File: src/rtl/demosaic_pkg.sv
// rtl/demosaic_pkg.sv - shared pixel width, controller state type and frame-size helper
package demosaic_pkg;

  localparam int PIX_W = 8;

  typedef enum logic [2:0] {
    IDLE,
    RST,
    FILL,
    FLUSH,
    DRAIN,
    DONE
  } ctrl_state_t;

  // Number of pixels streamed into the demosaic per frame (FILL length).
  function automatic logic [31:0] frame_cycles(input int unsigned width, input int unsigned height);
    return 32'(width * height);
  endfunction

endpackage

File: src/rtl/demosaic_frame_ctrl_if.sv
// rtl/demosaic_frame_ctrl_if.sv - upstream pixel handshake and demosaic-side signals
interface demosaic_frame_ctrl_if;
  import demosaic_pkg::*;

  logic [PIX_W-1:0] src_data;
  logic             src_valid;
  logic             src_ready;
  logic             dm_reset;
  logic [PIX_W-1:0] dm_data;
  logic             dm_valid;
  logic             dm_ovalid;
  logic             dm_done;

  // master: the frame controller; slave: source plus demosaic instance
  modport master (
    input  src_data, src_valid, dm_ovalid, dm_done,
    output src_ready, dm_reset, dm_data, dm_valid
  );

  modport slave (
    output src_data, src_valid, dm_ovalid, dm_done,
    input  src_ready, dm_reset, dm_data, dm_valid
  );

endinterface

File: src/rtl/demosaic_ctrl_watchdog.sv
// rtl/demosaic_ctrl_watchdog.sv - DRAIN-state cycle counter that flags when the limit is reached
module demosaic_ctrl_watchdog (
  input  logic        clk,
  input  logic        reset,
  input  logic        enable,
  input  logic        clear,
  input  logic [31:0] limit,
  output logic        expired
);

  logic [31:0] count;

  always_ff @(posedge clk) begin
    if (reset || clear) begin
      count <= '0;
    end else if (enable && !expired) begin
      count <= count + 32'd1;
    end
  end

  // Fires on the limit-th enabled cycle so the FSM leaves exactly limit cycles after entry.
  assign expired = enable && (count == limit - 32'd1);

endmodule

File: src/rtl/demosaic_frame_ctrl.sv
// rtl/demosaic_frame_ctrl.sv - frame sequencer for the demosaic; optional watchdog via DEMOSAIC_CTRL_TIMEOUT_EN
module demosaic_frame_ctrl
  import demosaic_pkg::*;
#(
  parameter int unsigned WIDTH  = 320,
  parameter int unsigned HEIGHT = 240
`ifdef DEMOSAIC_CTRL_TIMEOUT_EN
  ,
  parameter int unsigned TIMEOUT_CYCLES = 4096
`endif
) (
  input  logic                  clk,
  input  logic                  reset,
  input  logic                  start,
  demosaic_frame_ctrl_if.master bus,
  output logic                  busy,
  output logic                  frame_done,
  output logic                  underrun,
  output logic [31:0]           out_pix_cnt
`ifdef DEMOSAIC_CTRL_TIMEOUT_EN
  ,
  output logic                  timeout
`endif
);

  localparam logic [31:0] FILL_LAST  = frame_cycles(WIDTH, HEIGHT) - 32'd1;
  localparam logic [31:0] FLUSH_LAST = 32'(2 * WIDTH) - 32'd1;

  ctrl_state_t      state;
  ctrl_state_t      state_next;
  logic [31:0]      pix_cnt;
  logic [31:0]      pix_cnt_next;
  logic             dm_valid_q;
  logic [PIX_W-1:0] dm_data_q;
  logic             counting;
  logic             drain_active;
  logic             wd_expired;

  assign drain_active = (state == DRAIN);
  assign counting     = (state == FILL) || (state == FLUSH) || (state == DRAIN);

`ifdef DEMOSAIC_CTRL_TIMEOUT_EN
  demosaic_ctrl_watchdog u_watchdog (
    .clk     (clk),
    .reset   (reset),
    .enable  (drain_active),
    .clear   (!drain_active),
    .limit   (32'(TIMEOUT_CYCLES)),
    .expired (wd_expired)
  );

  always_ff @(posedge clk) begin
    if (reset || state == RST) begin
      timeout <= 1'b0;
    end else if (drain_active && !bus.dm_done && wd_expired) begin
      timeout <= 1'b1;
    end
  end
`else
  assign wd_expired = 1'b0;
`endif

  always_comb begin
    state_next   = state;
    pix_cnt_next = '0;
    case (state)
      IDLE: begin
        if (start) state_next = RST;
      end
      RST: begin
        state_next = FILL;
      end
      FILL: begin
        if (pix_cnt == FILL_LAST) begin
          state_next = FLUSH;
        end else begin
          pix_cnt_next = pix_cnt + 32'd1;
        end
      end
      FLUSH: begin
        if (pix_cnt == FLUSH_LAST) begin
          state_next = DRAIN;
        end else begin
          pix_cnt_next = pix_cnt + 32'd1;
        end
      end
      DRAIN: begin
        if (bus.dm_done || wd_expired) state_next = DONE;
      end
      DONE: begin
        state_next = IDLE;
      end
      default: begin
        state_next = IDLE;
      end
    endcase
  end

  always_ff @(posedge clk) begin
    if (reset) begin
      state       <= IDLE;
      pix_cnt     <= '0;
      dm_valid_q  <= 1'b0;
      dm_data_q   <= '0;
      underrun    <= 1'b0;
      out_pix_cnt <= '0;
    end else begin
      state   <= state_next;
      pix_cnt <= pix_cnt_next;

      // The demosaic cannot stall, so a missing source pixel becomes a zero slot.
      case (state)
        FILL: begin
          dm_valid_q <= 1'b1;
          dm_data_q  <= bus.src_valid ? bus.src_data : '0;
        end
        FLUSH: begin
          dm_valid_q <= 1'b1;
          dm_data_q  <= '0;
        end
        default: begin
          dm_valid_q <= 1'b0;
          dm_data_q  <= '0;
        end
      endcase

      if (state == RST) begin
        underrun    <= 1'b0;
        out_pix_cnt <= '0;
      end else begin
        if (state == FILL && !bus.src_valid) underrun <= 1'b1;
        if (counting && bus.dm_ovalid) out_pix_cnt <= out_pix_cnt + 32'd1;
      end
    end
  end

  assign bus.src_ready = !reset && (state == FILL);
  assign bus.dm_reset  = reset || (state == RST);
  assign bus.dm_valid  = dm_valid_q;
  assign bus.dm_data   = dm_data_q;
  assign busy          = !reset && (state != IDLE);
  assign frame_done    = !reset && (state == DONE);

endmodule

File: src/flat_wrapper.sv
// flat-port wrapper written by rule: the top's interface ports become plain ports
module demosaic_frame_ctrl_flat import demosaic_pkg::*;
#(
  parameter int unsigned WIDTH  = 320,
  parameter int unsigned HEIGHT = 240

)
  (clk, reset, start, busy, frame_done, underrun, out_pix_cnt, bus_src_data, bus_src_valid, bus_dm_ovalid, bus_dm_done, bus_src_ready, bus_dm_reset, bus_dm_data, bus_dm_valid);
  demosaic_frame_ctrl_if bus_i ();
  input  logic clk;
  input  logic reset;
  input  logic start;
  output logic busy;
  output logic frame_done;
  output logic underrun;
  output logic [31:0] out_pix_cnt;
  input wire logic [$bits(bus_i.src_data)-1:0] bus_src_data;
  input wire logic [$bits(bus_i.src_valid)-1:0] bus_src_valid;
  input wire logic [$bits(bus_i.dm_ovalid)-1:0] bus_dm_ovalid;
  input wire logic [$bits(bus_i.dm_done)-1:0] bus_dm_done;
  output wire logic [$bits(bus_i.src_ready)-1:0] bus_src_ready;
  output wire logic [$bits(bus_i.dm_reset)-1:0] bus_dm_reset;
  output wire logic [$bits(bus_i.dm_data)-1:0] bus_dm_data;
  output wire logic [$bits(bus_i.dm_valid)-1:0] bus_dm_valid;
  assign bus_i.src_data = bus_src_data;
  assign bus_i.src_valid = bus_src_valid;
  assign bus_i.dm_ovalid = bus_dm_ovalid;
  assign bus_i.dm_done = bus_dm_done;
  assign bus_src_ready = bus_i.src_ready;
  assign bus_dm_reset = bus_i.dm_reset;
  assign bus_dm_data = bus_i.dm_data;
  assign bus_dm_valid = bus_i.dm_valid;
  demosaic_frame_ctrl #(.WIDTH(WIDTH), .HEIGHT(HEIGHT)) u_core (.clk(clk), .reset(reset), .start(start), .bus(bus_i), .busy(busy), .frame_done(frame_done), .underrun(underrun), .out_pix_cnt(out_pix_cnt));
endmodule
File: config.mk
export PLATFORM = ihp-sg13g2
export DESIGN_NAME = demosaic_frame_ctrl_flat
export DESIGN_NICKNAME = d
export VERILOG_FILES = /design/src/rtl/demosaic_pkg.sv /design/src/rtl/demosaic_frame_ctrl_if.sv /design/src/rtl/demosaic_ctrl_watchdog.sv /design/src/rtl/demosaic_frame_ctrl.sv /design/src/flat_wrapper.sv
export SDC_FILE = /design/constraint.sdc
export NUM_CORES = 1
export LEC_CHECK = 0
export BUFFER_PORTS_ARGS = -buffer_cell sg13g2_buf_2
export CAP_MARGIN = 15
export CORE_ASPECT_RATIO = 0.6
export CORE_UTILIZATION = 62
export CTS_CLUSTER_SIZE = 7
export DETAILED_ROUTE_END_ITERATION = 10
export GPL_TIMING_DRIVEN = 1
export PLACE_DENSITY = 0.87
export SLEW_MARGIN = 20
export SYNTH_ARGS = -nofsm -noshare
export SYNTH_HDL_FRONTEND = slang
export SYNTH_SLANG_ARGS = --single-unit
File: constraint.sdc
create_clock -name clk -period 4.1 [get_ports clk]
set_input_delay 0.82 -clock clk [delete_from_list [all_inputs] [get_ports clk]]
set_output_delay 0.82 -clock clk [all_outputs]
set_load 0.05 [all_outputs]
## After elaboration in Yosys (flattened, before gate mapping)

Index checks and enable logic that the tools add are counted.

- Register bits after elaboration: 77
- Output and inout bits: 46
- Bits of input ports: 14
- Word-level logic and storage cells: 46

- Mux-type cells: 9
- $add $sub $neg: 2
- Reduce and logical (&&, ||, !) cells: 16
- Eq/ne operators: 11
- Bitwise operators: 2

Operators by type and width:

| operator | count |
|---|---|
| $add 32x1->32 const B | 2 |
| $mux 32 | 2 |
| $pmux 32 s2 | 1 |
| $eq 32x10->1 const B | 1 |
| $eq 32x17->1 const B | 1 |
| $pmux 3 s5 | 1 |
| $mux 3 | 4 |
| $eq 3x2->1 const B | 2 |
| $eq 3x3->1 const B | 2 |
| $ne 2x2->1 const B | 3 |
| $logic_and 1x1->1 | 5 |
| $reduce_and 4->1 | 1 |
| $reduce_or 2->1 | 2 |
| $eq 3x1->1 const B | 1 |
| $logic_not 3->1 | 1 |
| $logic_or 1x1->1 | 3 |
| $reduce_bool 3->1 | 1 |
| $reduce_or 3->1 | 1 |
| $logic_not 1->1 | 2 |
| $ne 2x1->1 const B | 1 |
| $not 1->1 | 2 |
| $mux 1 | 1 |

## Longest topological paths before layout

Gate-level depths: netlist (run 1).

- Word-level depth: 4
- Depth in mapped cells: 9
- Gate-level depth less buffers: 5

## Worst setup path before layout (run 1)

No wires, ideal clock.

- Path type: input-to-output
- From: in reset
- To: out bus_src_ready
- Path buffers: 2
- Path slack: 1.798 ns
- Data required time: 3.280 ns
- Arrival: 1.482 ns
- Stages: 4
- Cell sequence: buf_1 or2_1 buf_2 nor2_1

- Longest elaborated chain between the ends: 2

RTL lines:

| item | RTL line | source |
|---|---|---|
| start, declared | flat_wrapper.sv:11 | `input logic reset;` |
| $logic_not 1->1 | demosaic_frame_ctrl.sv:137 | `assign bus.src_ready = !reset && (state == FILL);` |
| $logic_and 1x1->1 | demosaic_frame_ctrl.sv:137 |  |
| end, declared | flat_wrapper.sv:21 | `output wire logic [$bits(bus_i.src_ready)-1:0] bus_src_ready;` |

Every way passes these cells.

## Worst setup path after layout (run 1)

- From: in reset
- To: out bus_dm_reset

- Longest elaborated chain between the ends: 1

RTL lines:

| item | RTL line | source |
|---|---|---|
| $logic_or 1x1->1 | demosaic_frame_ctrl.sv:138 | `assign bus.dm_reset = reset \|\| (state == RST);` |
| end, declared | flat_wrapper.sv:22 | `output wire logic [$bits(bus_i.dm_reset)-1:0] bus_dm_reset;` |

Every way passes these cells.

==> flow_summary.yaml, run 1 <==
detailed_routing:
  avgRoutedWirePerCell_um: 23.3
  viasPerCell: 5.89
  ant_nets: 0
  drt-initial-drc-count: 237
  drt_pass1_iterations: 4
  num_vias: 3416
  totalWireLength_um: 13500
  drc_errors: 0
floorplanning:
  die_h_um: 120
  die_area_sq_um: 21300
  coreArea_sq_um: 11800
  rows: 22
  tap-cell-count: 0
  die_w_um: 177
  ios: 60
  start_util_pct: 63.7
worst_setup_path:
  cpMaxStageDelayCell: "buf_1"
  worstReg2RegStart: "u_core.pix_cnt[10]"
  worstSetupPathType: "input pin to output pin"
  rr_endpoint: "u_core.pix_cnt[31]"
  critPathCapture: "bus_dm_reset"
  crit_path_end_kind: "output pin"
  rrSetupSlack_ns: 2.41
  cp.buffers_inverters: 3
  cp.required_ns: 3.28
  cp-startpoint: "reset"
  max_stage_delay_ns: 0.17
  crit_path_cell_trace: "buf_2 > buf_1 > a21o_1 > buf_2"
  crit_fanout: 8
  crit_arrival_ns: 1.37
  critPathMostFrequentCell: "buf_2"
  reg2reg_depth: 7
  path_depth: 4
  crit_path_start_kind: "input pin"
  cp_top_family: "buffers and inverters"
sta:
  drv_fanout: 1
  maxClockFrequency_ghz: 0.456
  tightest_slew_ns: 0.317
  hold_violations: 0
  skew_ns: 0.00655
  finalSetupTns_ns: 0
  slew_headroom_pct: 87.4
  worst_slack_ns: 1.91
  rsz0062_at_grt: "no"
  period_share_pct: 53.5
  min_period_ns: 2.19
  setup_viol: 0
  finalMaxSlewViolations: 0
placement:
  gp_congestion: 0.486
  numPortBuffers: 59
  dp_slack_ns: 1.92
  hpwl_um: 10000
clocking:
  cts_max_level: 4
  root_buffer: "buf_8"
  clk_pin_slew_ns: 0.03
  clk_latency_ns: 0.29
  cts_max_path_buffers: 2
  ctsResizeCount: 0
  postCtsSetupBuffers: 0
  cts.sinks: 77
  numCtsBuffers: 17
  postCtsHoldBufs: 0
  cts_tree: "done"
finish:
  fillers: 471
  layout_common_cells: "dfrbpq_1 (77), tiehi (77), buf_2 (59)"
  syn_to_final_growth_pct: 20.5
  diodes: 0
  final_layout_size_suffix_gt1_share_pct: 14.3
  finish.net_count: 593
logic_synthesis:
  yosys.area.top_type_share_pct: 50.3
  synthMuxAreaShare_pct: 0.725
  synth_cell_type_count: 32
  yosysSeqAreaShare_pct: 50.3
  synth_comb_area_leader: "simple AND/OR/NAND/NOR gates"
  syn-cell-area_sq_um: 7510
  synth_compound_area_share_pct: 6.33
  synth-simple-area-share_pct: 27.5
  ys_ff_latch: 77
  yosys_most_used_dff: "dfrbpq_1"
  synth_area_leader_cell: "dfrbpq_1"
  synth_xor_area_share_pct: 7.74
  synthCells: 439
  yosys-top-cells-area: "dfrbpq_1 (50%), xor2_1 (5.2%), nor2_1 (5.0%)"
  syn_avg_cell_area_sq_um: 17.1
  ys_warn_count: 1
global_route:
  grt-ovfl-total: 0
  grt_pass1_vias: 3450
  antenna_found_initial: 0
  grt_pass1_wl_um: 21800
  track_usage_pct: 9.01
  grt_max_degree: 17
power:
  power.leakage_nw: 231
  ir_drop_v: 0.00250
  power_density_nw_per_um2: 213
outcome:
  status: "finished with violations"
  violations: "max-fanout violations"
min_path:
  hold_path_class: "flip-flop to flip-flop"
job:
  cap_violations: 0
[cell usage after synthesis, types with 10 or more instances]
library cell  count
nor3_1           10
xor2_1           27
nand2_1          22
o21ai_1          22
nand3_1          31
and2_1           25
buf_2            10
buf_1            12
nor4_1           11
a21oi_1          23
xnor2_1          13
nand4_1          22
nor2_1           52
dfrbpq_1         77
or3_1            19
inv_1            14
[metrics by stage]
stage	instance area, sq um	total power [mW]	cells	utilization (%)	hold WS (ns)
floorplan	8060	1.08	515	-	0.281
global placement	8280	1.10	560	70.3	0.301
CTS	9040	1.93	580	76.8	0.314
finish	9040	1.92	580	76.8	0.313
global route	9040	1.97	580	76.8	0.335
detailed placement	8280	1.10	560	70.3	0.306
[per-layer routing]
| metal | global-route usage, % | up-vias | wire length, um |
|---|---|---|---|
| Metal4 | 0.0219 | 0 | 512 |
| Metal1 | - | 1766 | - |
| Metal2 | 23.0 | 1522 | 6990 |
| Metal5 | 0 | - | 0 |
| Metal3 | 14.1 | 128 | 6040 |
[layout make-up]
| type | instances | area, sq um | area share (%) |
|---|---|---|---|
| clock inverters | 3 | 16.3 | 0.181 |
| flip-flops and latches | 77 | 3770 | 41.7 |
| multi-input cells | 311 | 3180 | 35.1 |
| clock buffers | 17 | 749 | 8.29 |
| inverters | 14 | 76.2 | 0.843 |
| tie cells | 77 | 559 | 6.18 |
| repair buffers | 81 | 695 | 7.68 |
[worst min path at each step]
stage / start / end / cells past startpoint
finish: u_core.pix_cnt[0] / u_core.pix_cnt[0] / 1
detailed placement: u_core.pix_cnt[0] / u_core.pix_cnt[0] / 1
global route: u_core.pix_cnt[0] / u_core.pix_cnt[0] / 1
CTS: u_core.pix_cnt[0] / u_core.pix_cnt[0] / 1
global placement: u_core.pix_cnt[0] / u_core.pix_cnt[0] / 1
floorplan: u_core.pix_cnt[0] / u_core.pix_cnt[0] / 1
[sequential cells by signal (all words and copies together), names as in the netlist]
signal,flops
u_core.out_pix_cnt,32
u_core.bus.dm_valid,1
u_core.bus.dm_data,8
u_core.underrun,1
u_core.state,3
u_core.pix_cnt,32
[power by group]
group	total (mW)	switching, mW	internal (mW)
Combinational	0.0641	0.0480	0.0160
Sequential	1.03	0.00356	1.03
Clock	0.829	0.244	0.585
[logic make-up (layout without fill, tap and decap cells)]
kind of cell / after synthesis / after routing
XOR/XNOR: 40 / 40
AND/OR/NAND/NOR: 218 / 218
flip-flops: 77 / 77
other: 1 / 77
buffers and inverters: 50 / 115
AO/OA/AOI/OAI: 50 / 50
multiplexers: 3 / 3
(Power assumes the default switching activity.)
==> run 2, diff against run 1 <==
--- a/config.mk
+++ b/config.mk
@@ -8,11 +8,11 @@
 export BUFFER_PORTS_ARGS = -buffer_cell sg13g2_buf_2
 export CAP_MARGIN = 15
 export CORE_ASPECT_RATIO = 0.6
-export CORE_UTILIZATION = 62
+export CORE_UTILIZATION = 52
 export CTS_CLUSTER_SIZE = 7
 export DETAILED_ROUTE_END_ITERATION = 10
 export GPL_TIMING_DRIVEN = 1
-export PLACE_DENSITY = 0.87
+export PLACE_DENSITY = 0.78
 export SLEW_MARGIN = 20
 export SYNTH_ARGS = -nofsm -noshare
 export SYNTH_HDL_FRONTEND = slang
==> constraint.sdc (replaced) <==
create_clock -name clk -period 1.8 [get_ports clk]
set_input_delay 0.36 -clock clk [delete_from_list [all_inputs] [get_ports clk]]
set_output_delay 0.36 -clock clk [all_outputs]
set_load 0.05 [all_outputs]
==> run 2 against run 1 <==
  * The flow still finishes with violations (max-fanout violations)
  * First-iteration DRC count shrank 3.8%
  * Routed wire length shrank 4.3%
  * Design area increased by 0.18%
  * Clock-buffer cell count unchanged
  * Critical endpoint is now u_core.out_pix_cnt[12]
  * Highest routed layer is now Metal5
  * Die area grew 14%
  * Critical path depth grew 2
==> flow_summary.yaml, run 2 (same netlist as run 1, synthesis figures left out) <==
worst_setup_path:
  cp-startpoint: "u_core.state[2]"
  crit_fanout: 8
  crit_path_start_kind: "flip-flop"
  cp.required_ns: 1.96
  crit_path_end_kind: "flip-flop"
  worstSetupPathType: "flip-flop to flip-flop"
  crit_arrival_ns: 1.74
  reg2reg_depth: 6
  worstReg2RegStart: "u_core.state[2]"
clocking:
  ctsResizeCount: 0
  clk_pin_slew_ns: 0.03
  cts.sinks: 77
  clk_latency_ns: 0.30
  cts_max_path_buffers: 2
  numCtsBuffers: 17
  cts_max_level: 4
  postCtsSetupBuffers: 0
  cts_tree: "done"
  postCtsHoldBufs: 0
  root_buffer: "buf_8"
min_path:
  min-delay-start: "bus_src_data[7]"
  hold_path_class: "input pin to flip-flop"
  hold_depth: 2
detailed_routing:
  totalWireLength_um: 13000
  drt-initial-drc-count: 228
  drc_errors: 0
  drt_pass1_iterations: 5
  avgRoutedWirePerCell_um: 22.3
  ant_nets: 0
  viasPerCell: 5.65
  num_vias: 3286
floorplanning:
  die_area_sq_um: 24300
  rows: 24
  ios: 60
  die_w_um: 190
  coreArea_sq_um: 14000
  die_h_um: 128
  tap-cell-count: 0
  start_util_pct: 53.5
finish:
  finish.instance_area_sq_um: 9060
  fillers: 681
  layout_common_cells: "dfrbpq_1 (77), tiehi (77), buf_2 (60)"
  diodes: 0
  finish.net_count: 595
  syn_to_final_growth_pct: 20.7
  final_layout_size_suffix_gt1_share_pct: 14.4
placement:
  gp_congestion: 0.489
  postPlaceCellArea_sq_um: 8290
  hpwl_um: 9990
  numPortBuffers: 59
sta:
  maxClockFrequency_ghz: 0.636
  slew_headroom_pct: 84.2
  finalMaxSlewViolations: 0
  tightest_slew_ns: 0.397
  rsz0062_at_grt: "no"
  setup_viol: 0
  skew_ns: 0.00448
  min_period_ns: 1.57
  drv_fanout: 1
  period_share_pct: 87.3
  finalSetupTns_ns: 0
  hold_violations: 0
global_route:
  use_metal3_pct: 12.3
  grt-busiest-layer: "Metal2"
  grt_max_degree: 17
  grt_use_metal2_pct: 18.7
  grt_pass1_wl_um: 20900
  grt-ovfl-total: 0
  grt_pass1_vias: 3365
  antenna_found_initial: 0
  use_metal4_pct: 0
  track_usage_pct: 7.55
power:
  power_density_nw_per_um2: 483
  ir_drop_v: 0.00705
  power.leakage_nw: 366
  power_mw: 4.37
job:
  cap_violations: 0
outcome:
  violations: "max-fanout violations"
  status: "finished with violations"
==> run 2: cell count changes in the layout (fill, tap and decap cells not counted) <==
cell	before	now
buf_2	59	60
buf_1	22	23
==> run 2: path summary, 6_finish.rpt <==
kind | endpoint | slack (ns)
hold reg to reg | u_core.pix_cnt[31] | 0.32
setup / recovery | u_core.out_pix_cnt[12] | 0.23
setup reg to reg | u_core.out_pix_cnt[12] | 0.23
hold / removal | u_core.bus.dm_data[7] | 0.21
==> run 2: through the flow <==
stage | utilization [%] | std cells | setup slack [ns] | hold WS [ns]
CTS | 64.6 | 582 | 0.228 | 0.191
floorplan | - | 515 | 0.273 | 0.281
global placement | 59.1 | 562 | 0.243 | 0.298
finish | 64.6 | 582 | 0.228 | 0.213
detailed placement | 59.1 | 562 | 0.178 | 0.317
global route | 64.6 | 582 | 0.0954 | 0.181
==> run 2: report_power, final <==
part	total [mW]	internal (mW)	switching, mW
Clock	1.89	1.33	0.552
Sequential	2.34	2.34	0.00776
Combinational	0.143	0.0356	0.107
==> run 2: per-layer routing <==
metal | wire length (um) | vias to the layer above
Metal1 | - | 1768
Metal2 | 6440 | 1436
Metal3 | 6110 | 78
Metal4 | 403 | 4
Metal5 | 8 | -
==> run 2: cell type report <==
| type | instances | area, sq um | share of cell area, % |
|---|---|---|---|
| multi-input combinational | 311 | 3180 | 35.0 |
| clock buffer | 17 | 749 | 8.27 |
| tie | 77 | 559 | 6.17 |
| timing repair buffer | 83 | 711 | 7.85 |
| sequential | 77 | 3770 | 41.6 |
| clock inverter | 3 | 16.3 | 0.180 |
| inverter | 14 | 76.2 | 0.841 |
==> run 2: worst max-delay path: stages, from the launching register on <==
cell	delay, ns
dfrbpq_1	0.23
nand2b_1	0.09
o21ai_1	0.34
buf_1	0.23
nand3_1	0.27
or3_1	0.20
a21oi_1	0.08
==> run 3, diff against run 2 <==
--- a/config.mk
+++ b/config.mk
@@ -5,14 +5,14 @@
 export SDC_FILE = /design/constraint.sdc
 export NUM_CORES = 1
 export LEC_CHECK = 0
-export BUFFER_PORTS_ARGS = -buffer_cell sg13g2_buf_2
 export CAP_MARGIN = 15
 export CORE_ASPECT_RATIO = 0.6
-export CORE_UTILIZATION = 52
+export CORE_UTILIZATION = 56
 export CTS_CLUSTER_SIZE = 7
 export DETAILED_ROUTE_END_ITERATION = 10
+export DONT_BUFFER_PORTS = 1
 export GPL_TIMING_DRIVEN = 1
-export PLACE_DENSITY = 0.78
+export PLACE_DENSITY = 0.77
 export SLEW_MARGIN = 20
 export SYNTH_ARGS = -nofsm -noshare
 export SYNTH_HDL_FRONTEND = slang
==> run 3 against run 2 <==
  * The flow still finishes with violations (max-fanout violations)
  * Register-to-register slack is essentially flat
  * Final cell count shrank 5.8%
  * Flip-flop and latch count is the same
  * Fmax decreased by 2.8%
  * Critical path depth fell by 2
  * Hold slack worse by 0.095 ns
  * Clock-buffer cell count did not move
  * Largest power group unchanged
  * Via count down 3.6%
  * Worst setup slack worse by 0.045 ns
  * Clock power about the same
  * Routed wire length shrank 1.5%
==> flow_summary.yaml, run 3 (same netlist as run 1, synthesis figures left out) <==
floorplanning:
  coreArea_sq_um: 12900
  die_area_sq_um: 23000
  die_w_um: 184
  tap-cell-count: 0
  start_util_pct: 58.0
  ios: 60
  rows: 23
  die_h_um: 125
clocking:
  cts.sinks: 77
  cts_max_level: 4
  root_buffer: "buf_8"
  clk_pin_slew_ns: 0.03
  postCtsHoldBufs: 0
  ctsResizeCount: 0
  postCtsSetupBuffers: 0
  clk_latency_ns: 0.30
  cts_tree: "done"
  numCtsBuffers: 17
  cts_max_path_buffers: 2
detailed_routing:
  drc_errors: 0
  metal2Wirelength_um: 6340
  route.metal4.wl_um: 301
  route.metal3.wl_um: 6130
  drt-initial-drc-count: 168
  drt_pass1_iterations: 4
  num_vias: 3167
  ant_nets: 0
  totalWireLength_um: 12800
  viasPerCell: 5.78
  avgRoutedWirePerCell_um: 23.3
placement:
  gp_congestion: 0.481
  hpwl_um: 10000
  dpl.cell_count: 528
  numPortBuffers: 0
power:
  power_mw: 4.35
  ir_drop_v: 0.00745
  power_density_nw_per_um2: 500
  power.leakage_nw: 315
global_route:
  track_usage_pct: 7.80
  antenna_found_initial: 0
  grt-ovfl-total: 0
  grt_pass1_wl_um: 20300
  grt_pass1_vias: 3160
  grt_max_degree: 17
worst_setup_path:
  cp.required_ns: 1.44
  crit_path_start_kind: "flip-flop"
  crit_arrival_ns: 1.26
  cp.buffers_inverters: 1
  cpMaxStageDelayCell: "buf_1"
  max_stage_delay_ns: 0.24
  worstSetupPathType: "flip-flop to output pin"
  crit_path_end_kind: "output pin"
  reg2reg_depth: 7
  cp_top_family: "simple AND/OR/NAND/NOR gates"
  crit_path_cell_trace: "nand2b_1 > or2_1 > nor2_1 > buf_1"
  path_depth: 4
  crit_fanout: 7
min_path:
  hold_depth: 1
  hold_path_class: "input pin to flip-flop"
sta:
  min_period_ns: 1.62
  drv_fanout: 1
  rsz0062_at_grt: "no"
  hold_violations: 0
  period_share_pct: 89.8
  finalSetupTns_ns: 0
  slew_headroom_pct: 85.5
  skew_ns: 0.00784
  tightest_slew_ns: 0.363
  maxClockFrequency_ghz: 0.618
  hold_ws_ns: 0.119
  finalMaxSlewViolations: 0
  setup_viol: 0
finish:
  diodes: 0
  final_layout_size_suffix_gt1_share_pct: 4.74
  layout_common_cells: "dfrbpq_1 (77), tiehi (77), nor2_1 (52)"
  finish.net_count: 561
  final_cells: 548
  syn_to_final_growth_pct: 16.0
job:
  cap_violations: 0
outcome:
  violations: "max-fanout violations"
  status: "finished with violations"
## run 3: final timing paths
path / end / slack (ns) / from
hold reg to reg: u_core.state[1] / 0.31 / u_core.state[2]
hold / removal: u_core.underrun / 0.12 / reset
setup reg to reg: u_core.out_pix_cnt[11] / 0.24 / u_core.state[1]
setup / recovery: bus_src_ready / 0.18 / u_core.state[1]
## run 3: report_power, final
part | switching (mW) | total, mW | internal, mW
clock network | 0.549 | 1.88 | 1.33
logic | 0.0877 | 0.112 | 0.0240
registers | 0.0192 | 2.36 | 2.34
## run 3: layout make-up
type | instances | area [sq um]
clock buffers | 17 | 749
clock inverters | 3 | 16.3
fillers | 601 | 4230
inverters | 14 | 76.2
multi-input cells | 311 | 3180
flip-flops and latches | 77 | 3770
tie cells | 77 | 559
repair buffers | 49 | 359
## run 3: stage by stage
step                      cell area [sq um]  setup WS (ns)  utilization (%)
final                                  8710          0.183             67.3
after global routing                   8710          0.101             67.3
after CTS                              8710          0.175             67.3
after detailed placement               7940          0.235             61.4
after global placement                 7940          0.309             61.4
after floorplan                        8060          0.273                -
## run 3: worst register-to-register path, stage by stage (launching register included)
cell and delay, ns:
dfrbpq_1 0.23, nand2b_1 0.16, o21ai_1 0.12, buf_1 0.17
buf_1 0.17, nand3_1 0.30, or3_1 0.21, a21oi_1 0.08
## run 3: per-layer routing
layer	vias up	track usage [%]	share of wire [%]
Metal5	-	0	0
Metal4	0	0	2.4
Metal3	72	13.3	48
Metal2	1389	18.5	50
Metal1	1706	-	-
